`src/rtl/cic_corr_round_sat.sv`:
```
// CIC correction post-multiplier: delays valid/tlast to meet the product, rounds and saturates it, then buffers it in a FWFT FIFO.
// Latency is MULT_LAT+2 cycles from accept to m_axis_tvalid; s_axis_tready is a credit covering FIFO plus in-flight samples.

module cic_fifo #(
  parameter int W     = 17,
  parameter int DEPTH = 8
) (
  input  logic         clk,
  input  logic         sync_reset,
  input  logic         push,
  input  logic [W-1:0] push_dat,
  input  logic         pop,
  output logic [W-1:0] head,
  output logic         empty,
  output logic [$clog2(DEPTH+1)-1:0] count
);
  localparam int PW = $clog2(DEPTH);
  localparam int CW = $clog2(DEPTH+1);

  logic [W-1:0]  mem [DEPTH];
  logic [PW-1:0] wr_ptr, rd_ptr;
  logic          do_pop;

  assign empty  = (count == '0);
  assign do_pop = pop & ~empty;
  assign head   = mem[rd_ptr];

  always_ff @(posedge clk) begin
    if (push) mem[wr_ptr] <= push_dat;
  end

  always_ff @(posedge clk) begin
    if (sync_reset) begin
      wr_ptr <= '0;
      rd_ptr <= '0;
      count  <= '0;
    end else begin
      if (push)   wr_ptr <= wr_ptr + PW'(1);
      if (do_pop) rd_ptr <= rd_ptr + PW'(1);
      case ({push, do_pop})
        2'b10:   count <= count + CW'(1);
        2'b01:   count <= count - CW'(1);
        default: count <= count;
      endcase
    end
  end
endmodule

module cic_corr_round_sat #(
  parameter int MULT_LAT   = 4,
  parameter int SHIFT      = 12,
  parameter int OUT_W      = 16,
  parameter int FIFO_DEPTH = 8
) (
  input  logic             clk,
  input  logic             sync_reset,
  input  logic             s_axis_tvalid,
  output logic             s_axis_tready,
  input  logic             s_axis_tlast,
  input  logic [47:0]      p,
  output logic [OUT_W-1:0] m_axis_tdata,
  output logic             m_axis_tvalid,
  input  logic             m_axis_tready,
  output logic             m_axis_tlast,
  output logic             sat_flag,
  input  logic             sat_clr
);
  localparam int CW = $clog2(FIFO_DEPTH+1);
  localparam logic signed [48:0] RND  = 49'sd1 <<< (SHIFT-1);
  localparam logic signed [48:0] MAXV = (49'sd1 <<< (OUT_W-1)) - 49'sd1;
  localparam logic signed [48:0] MINV = -(49'sd1 <<< (OUT_W-1));

  logic [MULT_LAT-1:0] vld_sr, last_sr;
  logic                accept, dl_vld;
  logic signed [48:0]  sum, r;
  logic                sat_hi, sat_lo;
  logic [OUT_W-1:0]    sample;
  logic                rnd_vld, rnd_last;
  logic [OUT_W-1:0]    rnd_dat;
  logic [OUT_W:0]      fifo_head;
  logic                fifo_empty;
  logic [CW-1:0]       fifo_count;
  logic [15:0]         credit_used;

  assign accept = s_axis_tvalid & s_axis_tready;
  assign dl_vld = vld_sr[MULT_LAT-1];

  always_ff @(posedge clk) begin
    if (sync_reset) begin
      vld_sr  <= '0;
      last_sr <= '0;
    end else begin
      vld_sr[0]  <= accept;
      last_sr[0] <= accept & s_axis_tlast;
      for (int i = 1; i < MULT_LAT; i++) begin
        vld_sr[i]  <= vld_sr[i-1];
        last_sr[i] <= last_sr[i-1];
      end
    end
  end

  // One guard bit above the 48-bit product keeps the rounding add from overflowing.
  always_comb begin
    sum    = $signed({p[47], p}) + RND;
    r      = sum >>> SHIFT;
    sat_hi = (r > MAXV);
    sat_lo = (r < MINV);
    if (sat_hi)      sample = MAXV[OUT_W-1:0];
    else if (sat_lo) sample = MINV[OUT_W-1:0];
    else             sample = r[OUT_W-1:0];
  end

  always_ff @(posedge clk) begin
    if (sync_reset) begin
      rnd_vld  <= 1'b0;
      rnd_last <= 1'b0;
      rnd_dat  <= '0;
    end else begin
      rnd_vld  <= dl_vld;
      rnd_last <= last_sr[MULT_LAT-1];
      rnd_dat  <= sample;
    end
  end

  // A same-cycle saturation outranks the clear.
  always_ff @(posedge clk) begin
    if (sync_reset)                      sat_flag <= 1'b0;
    else if (dl_vld & (sat_hi | sat_lo)) sat_flag <= 1'b1;
    else if (sat_clr)                    sat_flag <= 1'b0;
  end

  cic_fifo #(.W(OUT_W+1), .DEPTH(FIFO_DEPTH)) u_fifo (
    .clk        (clk),
    .sync_reset (sync_reset),
    .push       (rnd_vld),
    .push_dat   ({rnd_last, rnd_dat}),
    .pop        (m_axis_tvalid & m_axis_tready),
    .head       (fifo_head),
    .empty      (fifo_empty),
    .count      (fifo_count)
  );

  assign m_axis_tvalid = ~fifo_empty;
  assign m_axis_tdata  = fifo_empty ? '0 : fifo_head[OUT_W-1:0];
  assign m_axis_tlast  = ~fifo_empty & fifo_head[OUT_W];

  always_comb begin
    credit_used = 16'(fifo_count) + 16'(rnd_vld);
    for (int i = 0; i < MULT_LAT; i++) credit_used = credit_used + 16'(vld_sr[i]);
  end

  assign s_axis_tready = (credit_used < 16'(FIFO_DEPTH));
endmodule

```
`config.mk`:
```
export PLATFORM = asap7
export DESIGN_NAME = cic_corr_round_sat
export DESIGN_NICKNAME = d
export VERILOG_FILES = /design/src/rtl/cic_corr_round_sat.sv
export SDC_FILE = /design/constraint.sdc
export NUM_CORES = 1
export LEC_CHECK = 0
export BUFFER_PORTS_ARGS = -buffer_cell BUFx2_ASAP7_75t_R
export CORE_ASPECT_RATIO = 0.8
export CORE_MARGIN = 1
export CORE_UTILIZATION = 24
export CORNER = TC
export CTS_CLUSTER_SIZE = 28
export DETAILED_ROUTE_END_ITERATION = 8
export HOLD_SLACK_MARGIN = 12.0
export PLACE_DENSITY = 0.41
export SYNTH_ARGS = -nofsm -noshare
export SYNTH_HDL_FRONTEND = slang
export SYNTH_SLANG_ARGS = --single-unit
```
`constraint.sdc`:
```
# times in ps, capacitances in fF
create_clock -name clk -period 515 [get_ports clk]
set_input_delay 103 -clock clk [delete_from_list [all_inputs] [get_ports clk]]
set_output_delay 103 -clock clk [all_outputs]
set_load 5 [all_outputs]
```
After elaboration in Yosys (flattened, before gate mapping)

Memories as Yosys holds them, arrays and structs flattened. A register that Yosys moved wholly into a read port is not among the register bits.
Cells that the tools add are included.

Equal/unequal tests: 2
$lt $le $gt $ge: 3
Reductions and logical operators: 4
Multiplexer cells: 10
$add $sub $neg: 10
Bitwise operators: 8

Operators by type and width:

| operator               | count |
|---|---|
| $add 48x13->49 const B | 1 |
| $gt 37x16->1 const B   | 1 |
| $lt 37x16->1 const B   | 1 |
| $mux 16                | 2 |
| $mux 15                | 1 |
| $add 8x1->9            | 1 |
| $lt 9x4->1 const B     | 1 |
| $add 7x1->8            | 1 |
| $pmux 4 s2             | 1 |
| $add 6x1->7            | 1 |
| $add 3x1->3 const B    | 2 |
| $add 5x1->6            | 1 |
| $and 1x1->1            | 6 |
| $mux 3                 | 2 |
| $add 4x1->5            | 1 |
| $add 4x1->4 const B    | 1 |
| $logic_not 4->1        | 1 |
| $mux 1                 | 4 |
| $reduce_bool 2->1      | 2 |
| $sub 4x1->4 const B    | 1 |
| $eq 2x1->1 const B     | 1 |
| $eq 2x2->1 const B     | 1 |
| $reduce_or 2->1        | 1 |
| $not 1->1              | 1 |
| $or 1x1->1             | 1 |

Output and inout bits: 20
RAM bits: 136
Memories: 1
Word-level logic and storage cells: 48
Register bits after elaboration: 37
Bits of input ports: 54

Memory list:

| memory     | words | width | read ports | clocked after memory_dff | wr ports | line | text |
|---|---|---|---|---|---|---|---|
| u_fifo.mem | 8     | 17    | 1          | 1                        | 1        | 20   | `logic [W-1:0] mem [DEPTH];` |

Logic depth before layout (Yosys ltp)

Gate-level depths: netlist of the first run.

Depth in word-level cells: 8
Gate-level depth with buffers: 11

Cells and area by module

A second synthesis of the first run with hierarchy kept.

Cells, all modules: 1,026
Area total of the unflattened synthesis: 130.768 um2

Modules (own cells, without submodules):

| module             | area each (um2) | instances | cells each | sequential area each (um2) |
|---|---|---|---|---|
| cic_fifo           | 100.515         | 1         | 783        | 43.448 |
| cic_corr_round_sat | 30.254          | 1         | 243        | 7.873 |

Least setup slack after synthesis of the first run

Ideal clock, no wire load.

Path type: input port to flip-flop
From: in p[27]
To: reg rnd_dat[10]
Data required time: 509.3 ps
Stages on the path: 10
Path buffers: 2
Arrival: 444.6 ps
Slack: 64.7 ps
Cell sequence: BUFx6f AND4x1 AND4x2 AND3x1 XOR2x2 OR5x1 OR5x1 OA211x2 BUFx6f AO21x2

Cells in the longest elaborated chain, start to end: 4

Ends and longest elaborated chain:

| item                 | line | text |
|---|---|---|
| start, declared      | 60   | `input logic [47:0] p,` |
| $add 48x13->49 *     | 104  | `sum = $signed({p[47], p}) + RND;` |
| $lt 37x16->1         | 107  | `sat_lo = (r < MINV);` |
| $mux 16              | 109  | `else if (sat_lo) sample = MINV[OUT_W-1:0];` |
| $mux 15 *            | 108  | `if (sat_hi) sample = MAXV[OUT_W-1:0];` |
| end signal, assigned | 121  | `rnd_dat <= sample;` |
| end, declared        | 79   | `logic [OUT_W-1:0] rnd_dat;` |

Mark *: on every way between the ends. The rest lies on a longest branch, timed or not.
A chain may end at the register's enable or synchronous reset.

==> results of run 1 <==
[layout by cell type (no fill, tap or decap), types with 4 or more instances in the layout]
cell / instances
DFFHQNx1: 175
NAND2x1: 142
AND2x2: 91
INVx1: 90
AOI21x1: 82
OA211x2: 75
AND3x1: 65
OA21x2: 64
BUFx2: 62
OR3x1: 41
AND4x1: 27
XOR2x2: 22
BUFx16f: 16
XNOR2x2: 14
NOR2x1: 12
AO21x2: 11
BUFx3: 11
AND5x1: 8
AO21x1: 7
OR4x1: 6
AND4x2: 4
INVx3: 4
INVx5: 4
[power groups by stage]
| stage | Sequential (mW) | Clock (mW) | Combinational [mW] |
|---|---|---|---|
| after CTS | 0.496 | 0.451 | 0.521 |
| after floorplan | 0.495 | 0 | 0.425 |
| after global placement | 0.508 | 0 | 0.520 |
| after global routing | 0.498 | 0.465 | 0.541 |
| after detailed placement | 0.508 | 0 | 0.520 |
| final | 0.495 | 0.443 | 0.513 |
[per-stage QoR]
step	util [%]	std cells	power, mW
3_3_place_gp	25.36	1229	1.028
6_report	26.77	1260	1.452
3_5_place_dp	25.36	1229	1.028
4_1_cts	26.77	1260	1.468
5_1_grt	26.77	1260	1.504
2_1_floorplan	-	1040	0.9209
[cell families after synthesis]
kind of cell    Yosys count
xor+xnor                 40
simple gates            409
compound gates          241
buf+inv                 171
fa+ha+maj                 3
flops                   176
[final cells by class]
type	instances	area (um^2)
Timing Repair Buffer	77	6.124
Fill cell	2406	399.6
Sequential cell	176	51.35
Clock buffer	19	5.861
Inverter	90	3.937
Clock inverter	12	1.837
Tap cell	193	5.628
Multi-Input combinational cell	693	71.31
[layer usage]
metal | wire [um] | share of wire (%) | vias up | global-route usage, %
M1 | - | - | 3519 | -
M2 | 1522 | 49 | 4881 | 15.17
M3 | 1367 | 44 | 302 | 10.46
M4 | 163 | 5.3 | 34 | 1.830
M5 | 28 | 0.91 | 0 | 0.8095
M6 | 0 | 0 | 0 | 0
M7 | 0 | 0 | - | 0
[critical path: cells and delay by family, from the launching register on]
kind / cells / cell delay [ps]
buffers and inverters: 2 / 68
AO/OA/AOI/OAI: 1 / 76
AND/OR/NAND/NOR: 2 / 52
flip-flops: 1 / 70
[sequential cells by signal, summed over array words and instances (netlist names), named ones only]
register       flops
last_sr            4
rnd_dat           16
rnd_last           1
rnd_vld            1
sat_flag           1
u_fifo.count       4
u_fifo.mem       136
u_fifo.rd_ptr      3
u_fifo.wr_ptr      3
vld_sr             4
[how the worst max path moves through the flow]
| stage | to | cells past startpoint |
|---|---|---|
| 6_report | m_axis_tdata[3] | 5 |
| 5_1_grt | m_axis_tdata[8] | 6 |
| 4_1_cts | m_axis_tdata[8] | 6 |
| 3_5_place_dp | rnd_dat[6]$_SDFF_PP0_ | 9 |
| 3_3_place_gp | rnd_dat[10]$_SDFF_PP0_ | 9 |
| 2_1_floorplan | rnd_dat[10]$_SDFF_PP0_ | 10 |
==> impl_results.md, run 1 <==
* H-Tree Level Count at 4
* Count leader, synth: DFFHQNx1
* Sequential share of power at 34.1%
* CTS resizes at 0
* Yosys top cell area share at 38.66%
* Critical Path RT at 412 ps
* Io pins at 74
* Vias in the first global route at 7898
* Final worst slack at -5.876 ps
* Initial drt markers at 130
* Worst Max-Slew Pin Slew at 237.6 ps
* Pint at 953.4 uW
* Commonest cells in the netlist: DFFHQNx1 (176), NAND2x1 (142), AND2x2 (91)
* Clock power frac at 30.5%
* Yosys warnings at 1
* DRC at 0
* Setup tns final at -27.06 ps
* CP peak stage delay at 76 ps
* Top cells by area, synth: DFFHQNx1 (39%), NAND2x1 (9.4%), AOI21x1 (7.2%)
* Avg Cell Area, Syn at 0.1277 um^2
* CTS Buf Count at 17
* Reg2reg setup slack at 162 ps
* Ys flop type: DFFHQNx1
* Die height at 23.04 um
* Mapped Cells at 1040
* Cell breakdown of the critical path: BUFx10, OA211x2, OR3x1, AND3x1, BUFx2
* Maximum buffer depth of the clock tree at 2
* Crit-path slowest cell: OA211x2
* Vias per cell at 6.933
* Total gr overflow at 0
* Fmax achieved at 1920 MHz
* Hold depth at 2
* Final Setup Violations at 7
* Cell Area, Synth at 132.8 um^2
* Comb pwr share at 35.4%
* Complex-gate fraction of the synthesized area at 20.22%
* Port bufs at 62
* Syn_nets at 1097
* Final slew viol count at 0
* Hold Path Origin: s_axis_tvalid
* Max FO, Critical Path at 100
* Sequential cell area fraction in the yosys report at 38.66%
* Total Wirelength at 3082 um
* Gpl congestion at 0.5227
* Postcts setup bufs at 0
* Largest net degree at the start of global routing at 101
* Status: finished, violations left
* WHS at 39.42 ps
* Max VDD drop at 3980 uV
* Clock-pin slew on the worst setup and hold paths at 15 ps
* Final Hold Vio Count at 0
* Fraction of registers with async set/reset at 0%
* FP Rows at 77
* End of the worst hold path: vld_sr[0]$_SDFF_PP0_
* FF-to-FF path depth at 10
* Largest family of logic cells by synthesized area: simple AND/OR/NAND/NOR gates
* Area after DPL at 138.4 um^2
* Sw Ratio at 34.32%
* Skew final at 10.03 ps
* Synth area leader: DFFHQNx1
* Die X at 28.30 um
* Initial Utilization at 24.33%
* PwrDens at 9941 nW/um^2
* Layout Nets at 1112
* Global-route usage over all layers at 5.773%
* Failing checks: setup timing
* Dpl ws at 27.99 ps
* Adder-cell share of the synthesized area at 0.4612%
* Clock latency on the worst-skew pair at 83 ps
* Crit. End Element: primary output
* WP data arrival at 418 ps
* Psw at 498.3 uW
* Routed WL per cell at 2.446 um
* CTS tree: done
* Setup repair after global routing missed its margin: no
* Crit Path Category: reg -> out
* DRT antenna net count at 0
* Die ar. at 651.9 um^2
* Crit Reg-Reg Endpoint: u_fifo.count[3]$_SDFFE_PP0P_
* Max-slew headroom at 25.75%
* Synth unique cells at 32
* Number of max-cap violations at 0
* CTS root buf: BUFx8
* Yosys reg bits at 176
* Detailed Place HPWL at 2064 um
* First-pass GRT wire length at 4594 um
* Min Tclk post-route at 520.9 ps
* Reg-to-Reg Start: u_fifo.count[1]$_SDFFE_PP0P_
* Drt pass-1 iters at 3
* Leakage at 136.7 nW
* Simple-Gate Fraction of Synth Area at 28.16%
* Ant diodes at 0
* Post-layout instance area at 146.0 um^2
* Crit start category: flop
* Final Cycle Share at 101.1%
* CORE AREA at 545.6 um^2
* Worst hold path class: in -> reg
* Fraction of layout cells with a size suffix above 1 at 37.30%
* Area grow syn2layout at 10.00%
* Xor/xnor share of the synthesized area at 4.876%
* Hold bufs inserted after CTS at 0
* Via count at 8736
* Clock sink count at 176
Power figures use the tool's default switching activity.
==> run 2: changes to the inputs <==
- ABC_AREA: not set -> 1
- CAP_MARGIN: not set -> 25
- CTS_CLUSTER_SIZE: 28 -> 8
==> run 2 against run 1 <==
  * The run now ends clean
  * Critical path depth up 1
  * Total power shrank 2.3%
  * Hold slack better by 0.29 ps
  * Clock power is 8.6% higher
  * Flip-flop and latch count unchanged
  * Global-route usage fell by 0.055 points
  * Die area up 2.1%
  * Cell count is 6.6% higher
  * Maximum frequency rose by 7.7%
  * Critical endpoint is now m_axis_tdata[7]
  * Largest cell class unchanged
==> impl_results.md, run 2 <==
* Status: complete, no violations (was finished, violations left)
* Synth area leader: DFFHQNx1 (unchanged)
* Reg-to-Reg Start: u_fifo.count[1]$_SDFFE_PP0P_ (unchanged)
* Die X at 28.60 um (was 28.30 um)
* Avg Cell Area, Syn at 0.1235 um^2 (was 0.1277 um^2)
* Vias per cell at 6.464 (was 6.933)
* Gpl congestion at 0.5324 (was 0.5227)
* Final Setup Violations at 0 (was 7)
* Global-route usage over all layers at 5.718% (was 5.773%)
* Via count at 8681 (was 8736)
* Yosys reg bits at 176 (unchanged)
* Maximum buffer depth of the clock tree at 2 (unchanged)
* Dpl ws at 55.28 ps (was 27.99 ps)
* Max FO, Critical Path at 68 (was 100)
* Critical Path RT at 412 ps (about the same)
* Count leader, synth: AO21x1 (was DFFHQNx1)
* Crit Reg-Reg Endpoint: u_fifo.count[3]$_SDFFE_PP0P_ (unchanged)
* Final slew viol count at 0 (unchanged)
* Post-layout util at 26.92% (was 26.77%)
* Die height at 23.28 um (was 23.04 um)
* Mapped Cells at 1100 (was 1040)
* Syn_nets at 1157 (was 1097)
* Leakage at 128.0 nW (was 136.7 nW)
* Fin cells at 1343 (was 1260)
* Worst hold path class: in -> reg (unchanged)
* Sequential cell area fraction in the yosys report at 37.78% (was 38.66%)
* Final Hold Vio Count at 0 (unchanged)
* DRT antenna net count at 0 (unchanged)
* Commonest cells in the netlist: AO21x1 (311), NOR2x1 (199), DFFHQNx1 (176) (was DFFHQNx1 (176), NAND2x1 (142), AND2x2 (91))
* Largest Register: u_fifo.mem (unchanged)
* CTS Buf Count at 17 (unchanged)
* Hold depth at 2 (unchanged)
* CP dominant cell by count: AO21x1
* First-pass GRT wire length at 4677 um (was 4594 um)
* Cell breakdown of the critical path: BUFx3, AO21x1, AO21x1, AO21x1, AOI21x1, BUFx2 (was BUFx10, OA211x2, OR3x1, AND3x1, BUFx2)
* Min Tclk post-route at 483.6 ps (was 520.9 ps)
* Max FFs per register at 136 (unchanged)
* Setup tns final at 0 ps (was -27.06 ps)
* Area grow syn2layout at 10.88% (was 10.00%)
* Yosys warnings at 1 (unchanged)
* Fraction of layout cells with a size suffix above 1 at 16.30% (was 37.30%)
* End of the worst hold path: vld_sr[0]$_SDFF_PP0_ (unchanged)
* Crit. End Element: primary output (unchanged)
* Yosys top cell area share at 37.78% (was 38.66%)
* Setup repair after global routing missed its margin: no (unchanged)
* M2 Wirelength at 1571 um (was 1522 um)
* Biggest regs: u_fifo.mem (136), rnd_dat (16) (unchanged)
* Vias in the first global route at 8146 (was 7898)
* CTS root buf: BUFx8 (unchanged)
* Wire length on M3 at 1398 um (was 1367 um)
* H-Tree Level Count at 4 (unchanged)
* Detailed Place HPWL at 2065 um (was 2064 um)
* Total Wirelength at 3129 um (was 3082 um)
* Crit start category: flop (unchanged)
* Drt pass-1 iters at 2 (was 3)
* Final worst slack at 31.45 ps (was -5.876 ps)
* Clock latency on the worst-skew pair at 82 ps (was 83 ps)
* M4 Routed Length at 119 um (was 163 um)
* CORE AREA at 559.5 um^2 (was 545.6 um^2)
* Hold bufs inserted after CTS at 0 (unchanged)
* Die ar. at 665.7 um^2 (was 651.9 um^2)
* Total gr overflow at 0 (unchanged)
* CTS resizes at 0 (unchanged)
* Crit Path Category: reg -> out (unchanged)
* Synth unique cells at 31 (was 32)
* Skew final at 7.897 ps (was 10.03 ps)
* WHS at 39.71 ps (was 39.42 ps)
* Cell Area, Synth at 135.8 um^2 (was 132.8 um^2)
* Port bufs at 62 (unchanged)
* Initial Utilization at 24.28% (was 24.33%)
* Clock-pin slew on the worst setup and hold paths at 14 ps (was 15 ps)
* Most frequent cells in the layout: AO21x1 (311), NOR2x1 (199), DFFHQNx1 (175) (was DFFHQNx1 (175), NAND2x1 (142), AND2x2 (91))
* PwrDens at 9416 nW/um^2 (was 9941 nW/um^2)
* Hold Path Origin: s_axis_tvalid (unchanged)
* Top cells by area, synth: DFFHQNx1 (38%), AO21x1 (20%), NOR2x1 (13%) (was DFFHQNx1 (39%), NAND2x1 (9.4%), AOI21x1 (7.2%))
* Commonest non-fill, non-tap cell in the layout: AO21x1 (was DFFHQNx1)
* Worst Max-Slew Pin Slew at 197.1 ps (was 237.6 ps)
* FF-to-FF path depth at 10 (unchanged)
* Ys flop type: DFFHQNx1 (unchanged)
* Final Cycle Share at 93.89% (was 101.1%)
* Io pins at 74 (unchanged)
* Fmax achieved at 2068 MHz (was 1920 MHz)
* DRC at 0 (unchanged)
* Layout Nets at 1191 (was 1112)
* FP Rows at 78 (was 77)
* WP data arrival at 381 ps (was 418 ps)
* Reg2reg setup slack at 130 ps (was 162 ps)
* Fraction of registers with async set/reset at 0% (unchanged)
* Max VDD drop at 4237 uV (was 3980 uV)
* Largest net degree at the start of global routing at 69 (was 101)
* Initial drt markers at 188 (was 130)
* Ant diodes at 0 (unchanged)
* Number of max-cap violations at 0 (unchanged)
* CP peak stage delay at 75 ps (was 76 ps)
* CTS tree: done (unchanged)
* Routed WL per cell at 2.330 um (was 2.446 um)
* Postcts setup bufs at 0 (unchanged)
* Crit-path slowest cell: BUFx3 (was OA211x2)
* Dpl cells at 1311 (was 1229)
* Max-slew headroom at 38.42% (was 25.75%)
* Clock sink count at 176 (unchanged)
[run 2: worst max path at each step]
stage | startpoint | end | slack, ps | cells past startpoint
detailed placement | p[12] | rnd_dat[6]$_SDFF_PP0_ | 55 | 15
floorplan | p[12] | rnd_dat[10]$_SDFF_PP0_ | 115 | 14
global placement | p[12] | rnd_dat[6]$_SDFF_PP0_ | 57 | 15
CTS | flop | m_axis_tdata[2] | 29 | 6
global route | flop | m_axis_tdata[7] | 16 | 6
finish | flop | m_axis_tdata[7] | 31 | 6
[run 2: layout make-up]
type                       instances  area (um^2)
fill                            2547        408.9
multi-input combinational        772        75.68
sequential                       176        51.34
clock buffer                      28        7.538
timing repair buffer              78        6.036
tap                              196        5.715
inverter                          89        3.980
clock inverter                     4       0.3208
[run 2: cells by family after synthesis]
kind of cell	after synthesis	synth area share, %
buffers and inverters	152	6.494
AND/OR/NAND/NOR	367	26.50
flip-flops	176	37.78
XOR/XNOR	28	3.328
AO/OA/AOI/OAI	374	25.44
adder cells (fa/ha/maj)	3	0.4508
[run 2: per-stage QoR]
step | instance area (um^2) | total power [mW]
after floorplan | 135.8 | 0.8552
after global placement | 142.8 | 0.9584
after detailed placement | 142.8 | 0.9591
after CTS | 150.6 | 1.438
after global routing | 150.6 | 1.470
final | 150.6 | 1.418
[run 2: critical path, delay by kind of cell, from the launching register on]
family	cells	cell delay (ps)
flip-flops	1	62
buffers and inverters	2	108
AO/OA/AOI/OAI	4	107
[run 2: where the power goes]
group	leakage, nW	switching, mW	total, mW	internal [mW]
Combinational	77.7	0.282	0.468	0.186
Sequential	38.2	0.0199	0.470	0.450
Clock	12.1	0.170	0.481	0.311
[run 2: metal layers]
| layer | global-route usage, % | vias to the layer above | share of wire, % |
|---|---|---|---|
| M1 | - | 3649 | - |
| M2 | 14.87 | 4771 | 50 |
| M3 | 10.61 | 222 | 45 |
| M4 | 1.433 | 39 | 3.8 |
| M5 | 0.9785 | 0 | 1.2 |
| M6 | 0 | 0 | 0 |
| M7 | 0 | - | 0 |
==> run 3: changes to the inputs <==
- CORE_ASPECT_RATIO: 0.8 -> not set
- REMOVE_ABC_BUFFERS: not set -> 1
==> run 3 against run 2 <==
  * Sequential share of layout area rose by 0.23 points
  * Flip-flop and latch count did not move
  * Die area barely moved
  * Cell count fell by 1.6%
  * Combinational power barely moved
  * Final area fell by 0.67%
  * Maximum frequency fell by 0.69%
  * Global-route usage barely moved
  * Non-clock buffer count did not move
  * Clock-buffer cell count did not move
  * Largest power group is now registers
  * Critical endpoint unchanged
==> impl_results.md, run 3 (synthesis results as in run 2) <==
* CTS root buf: BUFx8 (unchanged)
* Worst hold path class: in -> reg (unchanged)
* Skew final at 8.184 ps (was 7.897 ps)
* Die height at 25.79 um (was 23.28 um)
* Fmax achieved at 2054 MHz (was 2068 MHz)
* Area grow syn2layout at 10.14% (was 10.88%)
* First-pass GRT wire length at 4698 um (was 4677 um)
* CTS resizes at 0 (unchanged)
* Post-layout util at 26.81% (was 26.92%)
* Total gr overflow at 0 (unchanged)
* Clock-pin slew on the worst setup and hold paths at 14 ps (about the same)
* Io pins at 74 (unchanged)
* Max VDD drop at 3679 uV (was 4237 uV)
* Global-route usage over all layers at 5.730% (was 5.718%)
* Commonest non-fill, non-tap cell in the layout: AO21x1 (unchanged)
* Max FFs per register at 136 (unchanged)
* Port bufs at 62 (unchanged)
* Most frequent cells in the layout: AO21x1 (311), NOR2x1 (199), DFFHQNx1 (175) (unchanged)
* Gpl congestion at 0.5260 (was 0.5324)
* Status: complete, no violations (unchanged)
* Wire length on M3 at 1460 um (was 1398 um)
* M4 Routed Length at 121 um (was 119 um)
* Clock latency on the worst-skew pair at 81 ps (was 82 ps)
* Vias per cell at 6.548 (was 6.464)
* WP data arrival at 384 ps (was 381 ps)
* Reg2reg setup slack at 132 ps (was 130 ps)
* Setup repair after global routing missed its margin: no (unchanged)
* Worst Max-Slew Pin Slew at 203.0 ps (was 197.1 ps)
* Filler instances at 2517 (was 2547)
* Final Cycle Share at 94.55% (was 93.89%)
* Die ar. at 665.1 um^2 (was 665.7 um^2)
* Setup tns final at 0 ps (unchanged)
* CTS Buf Count at 17 (unchanged)
* Crit Path Category: reg -> out (unchanged)
* Final Hold Vio Count at 0 (unchanged)
* Vias in the first global route at 8142 (was 8146)
* Maximum buffer depth of the clock tree at 2 (unchanged)
* CTS tree: done (unchanged)
* DRT antenna net count at 0 (unchanged)
* Leakage at 127.3 nW (was 128.0 nW)
* Max FO, Critical Path at 68 (unchanged)
* Hold bufs inserted after CTS at 0 (unchanged)
* Min Tclk post-route at 486.9 ps (was 483.6 ps)
* Storage element area at 51.34 um^2 (unchanged)
* Total Wirelength at 3111 um (was 3129 um)
* Post-layout instance area at 149.6 um^2 (was 150.6 um^2)
* Ant diodes at 0 (unchanged)
* Postcts setup bufs at 0 (unchanged)
* Drt pass-1 iters at 4 (was 2)
* Fin cells at 1321 (was 1343)
* Critical Path RT at 412 ps (about the same)
* Initial Utilization at 24.34% (was 24.28%)
* M2 Wirelength at 1476 um (was 1571 um)
* Area after DPL at 142.1 um^2 (was 142.8 um^2)
* CORE AREA at 558.1 um^2 (was 559.5 um^2)
* Detailed Place HPWL at 2078 um (was 2065 um)
* Clock sink count at 176 (unchanged)
* Dpl cells at 1289 (was 1311)
* Largest Register: u_fifo.mem (unchanged)
* Crit start category: flop (unchanged)
* Fraction of layout cells with a size suffix above 1 at 16.30% (unchanged)
* Routed WL per cell at 2.355 um (was 2.330 um)
* Number of max-cap violations at 0 (unchanged)
* Crit. End Element: primary output (unchanged)
* Biggest regs: u_fifo.mem (136), rnd_dat (16) (unchanged)
* Initial drt markers at 118 (was 188)
* Footprint of the multi-input gates at 75.68 um^2 (unchanged)
* Die X at 25.79 um (was 28.60 um)
* Via count at 8650 (was 8681)
* PwrDens at 9352 nW/um^2 (was 9416 nW/um^2)
* Max-slew headroom at 36.57% (was 38.42%)
* DRC at 0 (unchanged)
* FP Rows at 87 (was 78)
* H-Tree Level Count at 4 (unchanged)
* Largest net degree at the start of global routing at 69 (unchanged)
* Final Setup Violations at 0 (unchanged)
* Final slew viol count at 0 (unchanged)
* Layout Nets at 1191 (unchanged)
-- run 3: cell types whose count changed in the layout (fill, tap and decap cells not counted) --
cell    delta
INVx3      -2
BUFx24     -1
BUFx2      +1
BUFx10     -1
INVx5      +2
BUFx6f     +1
-- run 3: final timing paths --
check | endpoint | startpoint | cells after the start
max | m_axis_tdata[7] | flop | 6
min | vld_sr[0]$_SDFF_PP0_ | s_axis_tvalid | 2
max reg2reg | u_fifo.count[3]$_SDFFE_PP0P_ | u_fifo.count[1]$_SDFFE_PP0P_ | 10
min reg2reg | rnd_last$_SDFF_PP0_ | last_sr[3]$_SDFF_PP0_ | 1
-- run 3: power by group --
group,switching [mW],internal (mW)
Combinational,0.279,0.185
Clock,0.170,0.294
Sequential,0.0200,0.450
Total,0.469,0.930
-- run 3: critical path: stages (launching register included) --
cell and delay, ps:
DFFHQNx2 64, BUFx3 72, AO21x1 45, AO21x1 23, AO21x1 24, AOI21x1 19, BUFx2 36
-- run 3: layout make-up --
class	instances	share of cell area [%]
clock buffers	28	4.795
clock inverters	4	0.2534
inverters	89	2.661
multi-input cells	772	50.59
flip-flops and latches	176	34.31
well taps	174	3.391
repair buffers	78	3.996
-- run 3: stage by stage --
step                hold slack (ps)  setup slack (ps)  total power [mW]
finish                        40.56             28.09             1.399
floorplan                     47.69            -177.0            0.8347
CTS                           34.15             19.54             1.418
global placement              49.33             56.26            0.9571
detailed placement            49.24             55.12            0.9574
global route                  37.13             16.51             1.449
-- run 3: routing by layer --
metal	part of all wire, %	GRT usage [%]	up-vias
M1	-	-	3651
M2	47	13.98	4734
M3	47	11.18	223
M4	3.9	1.577	42
M5	1.7	1.118	0
M6	0	0	0
M7	0	0	-
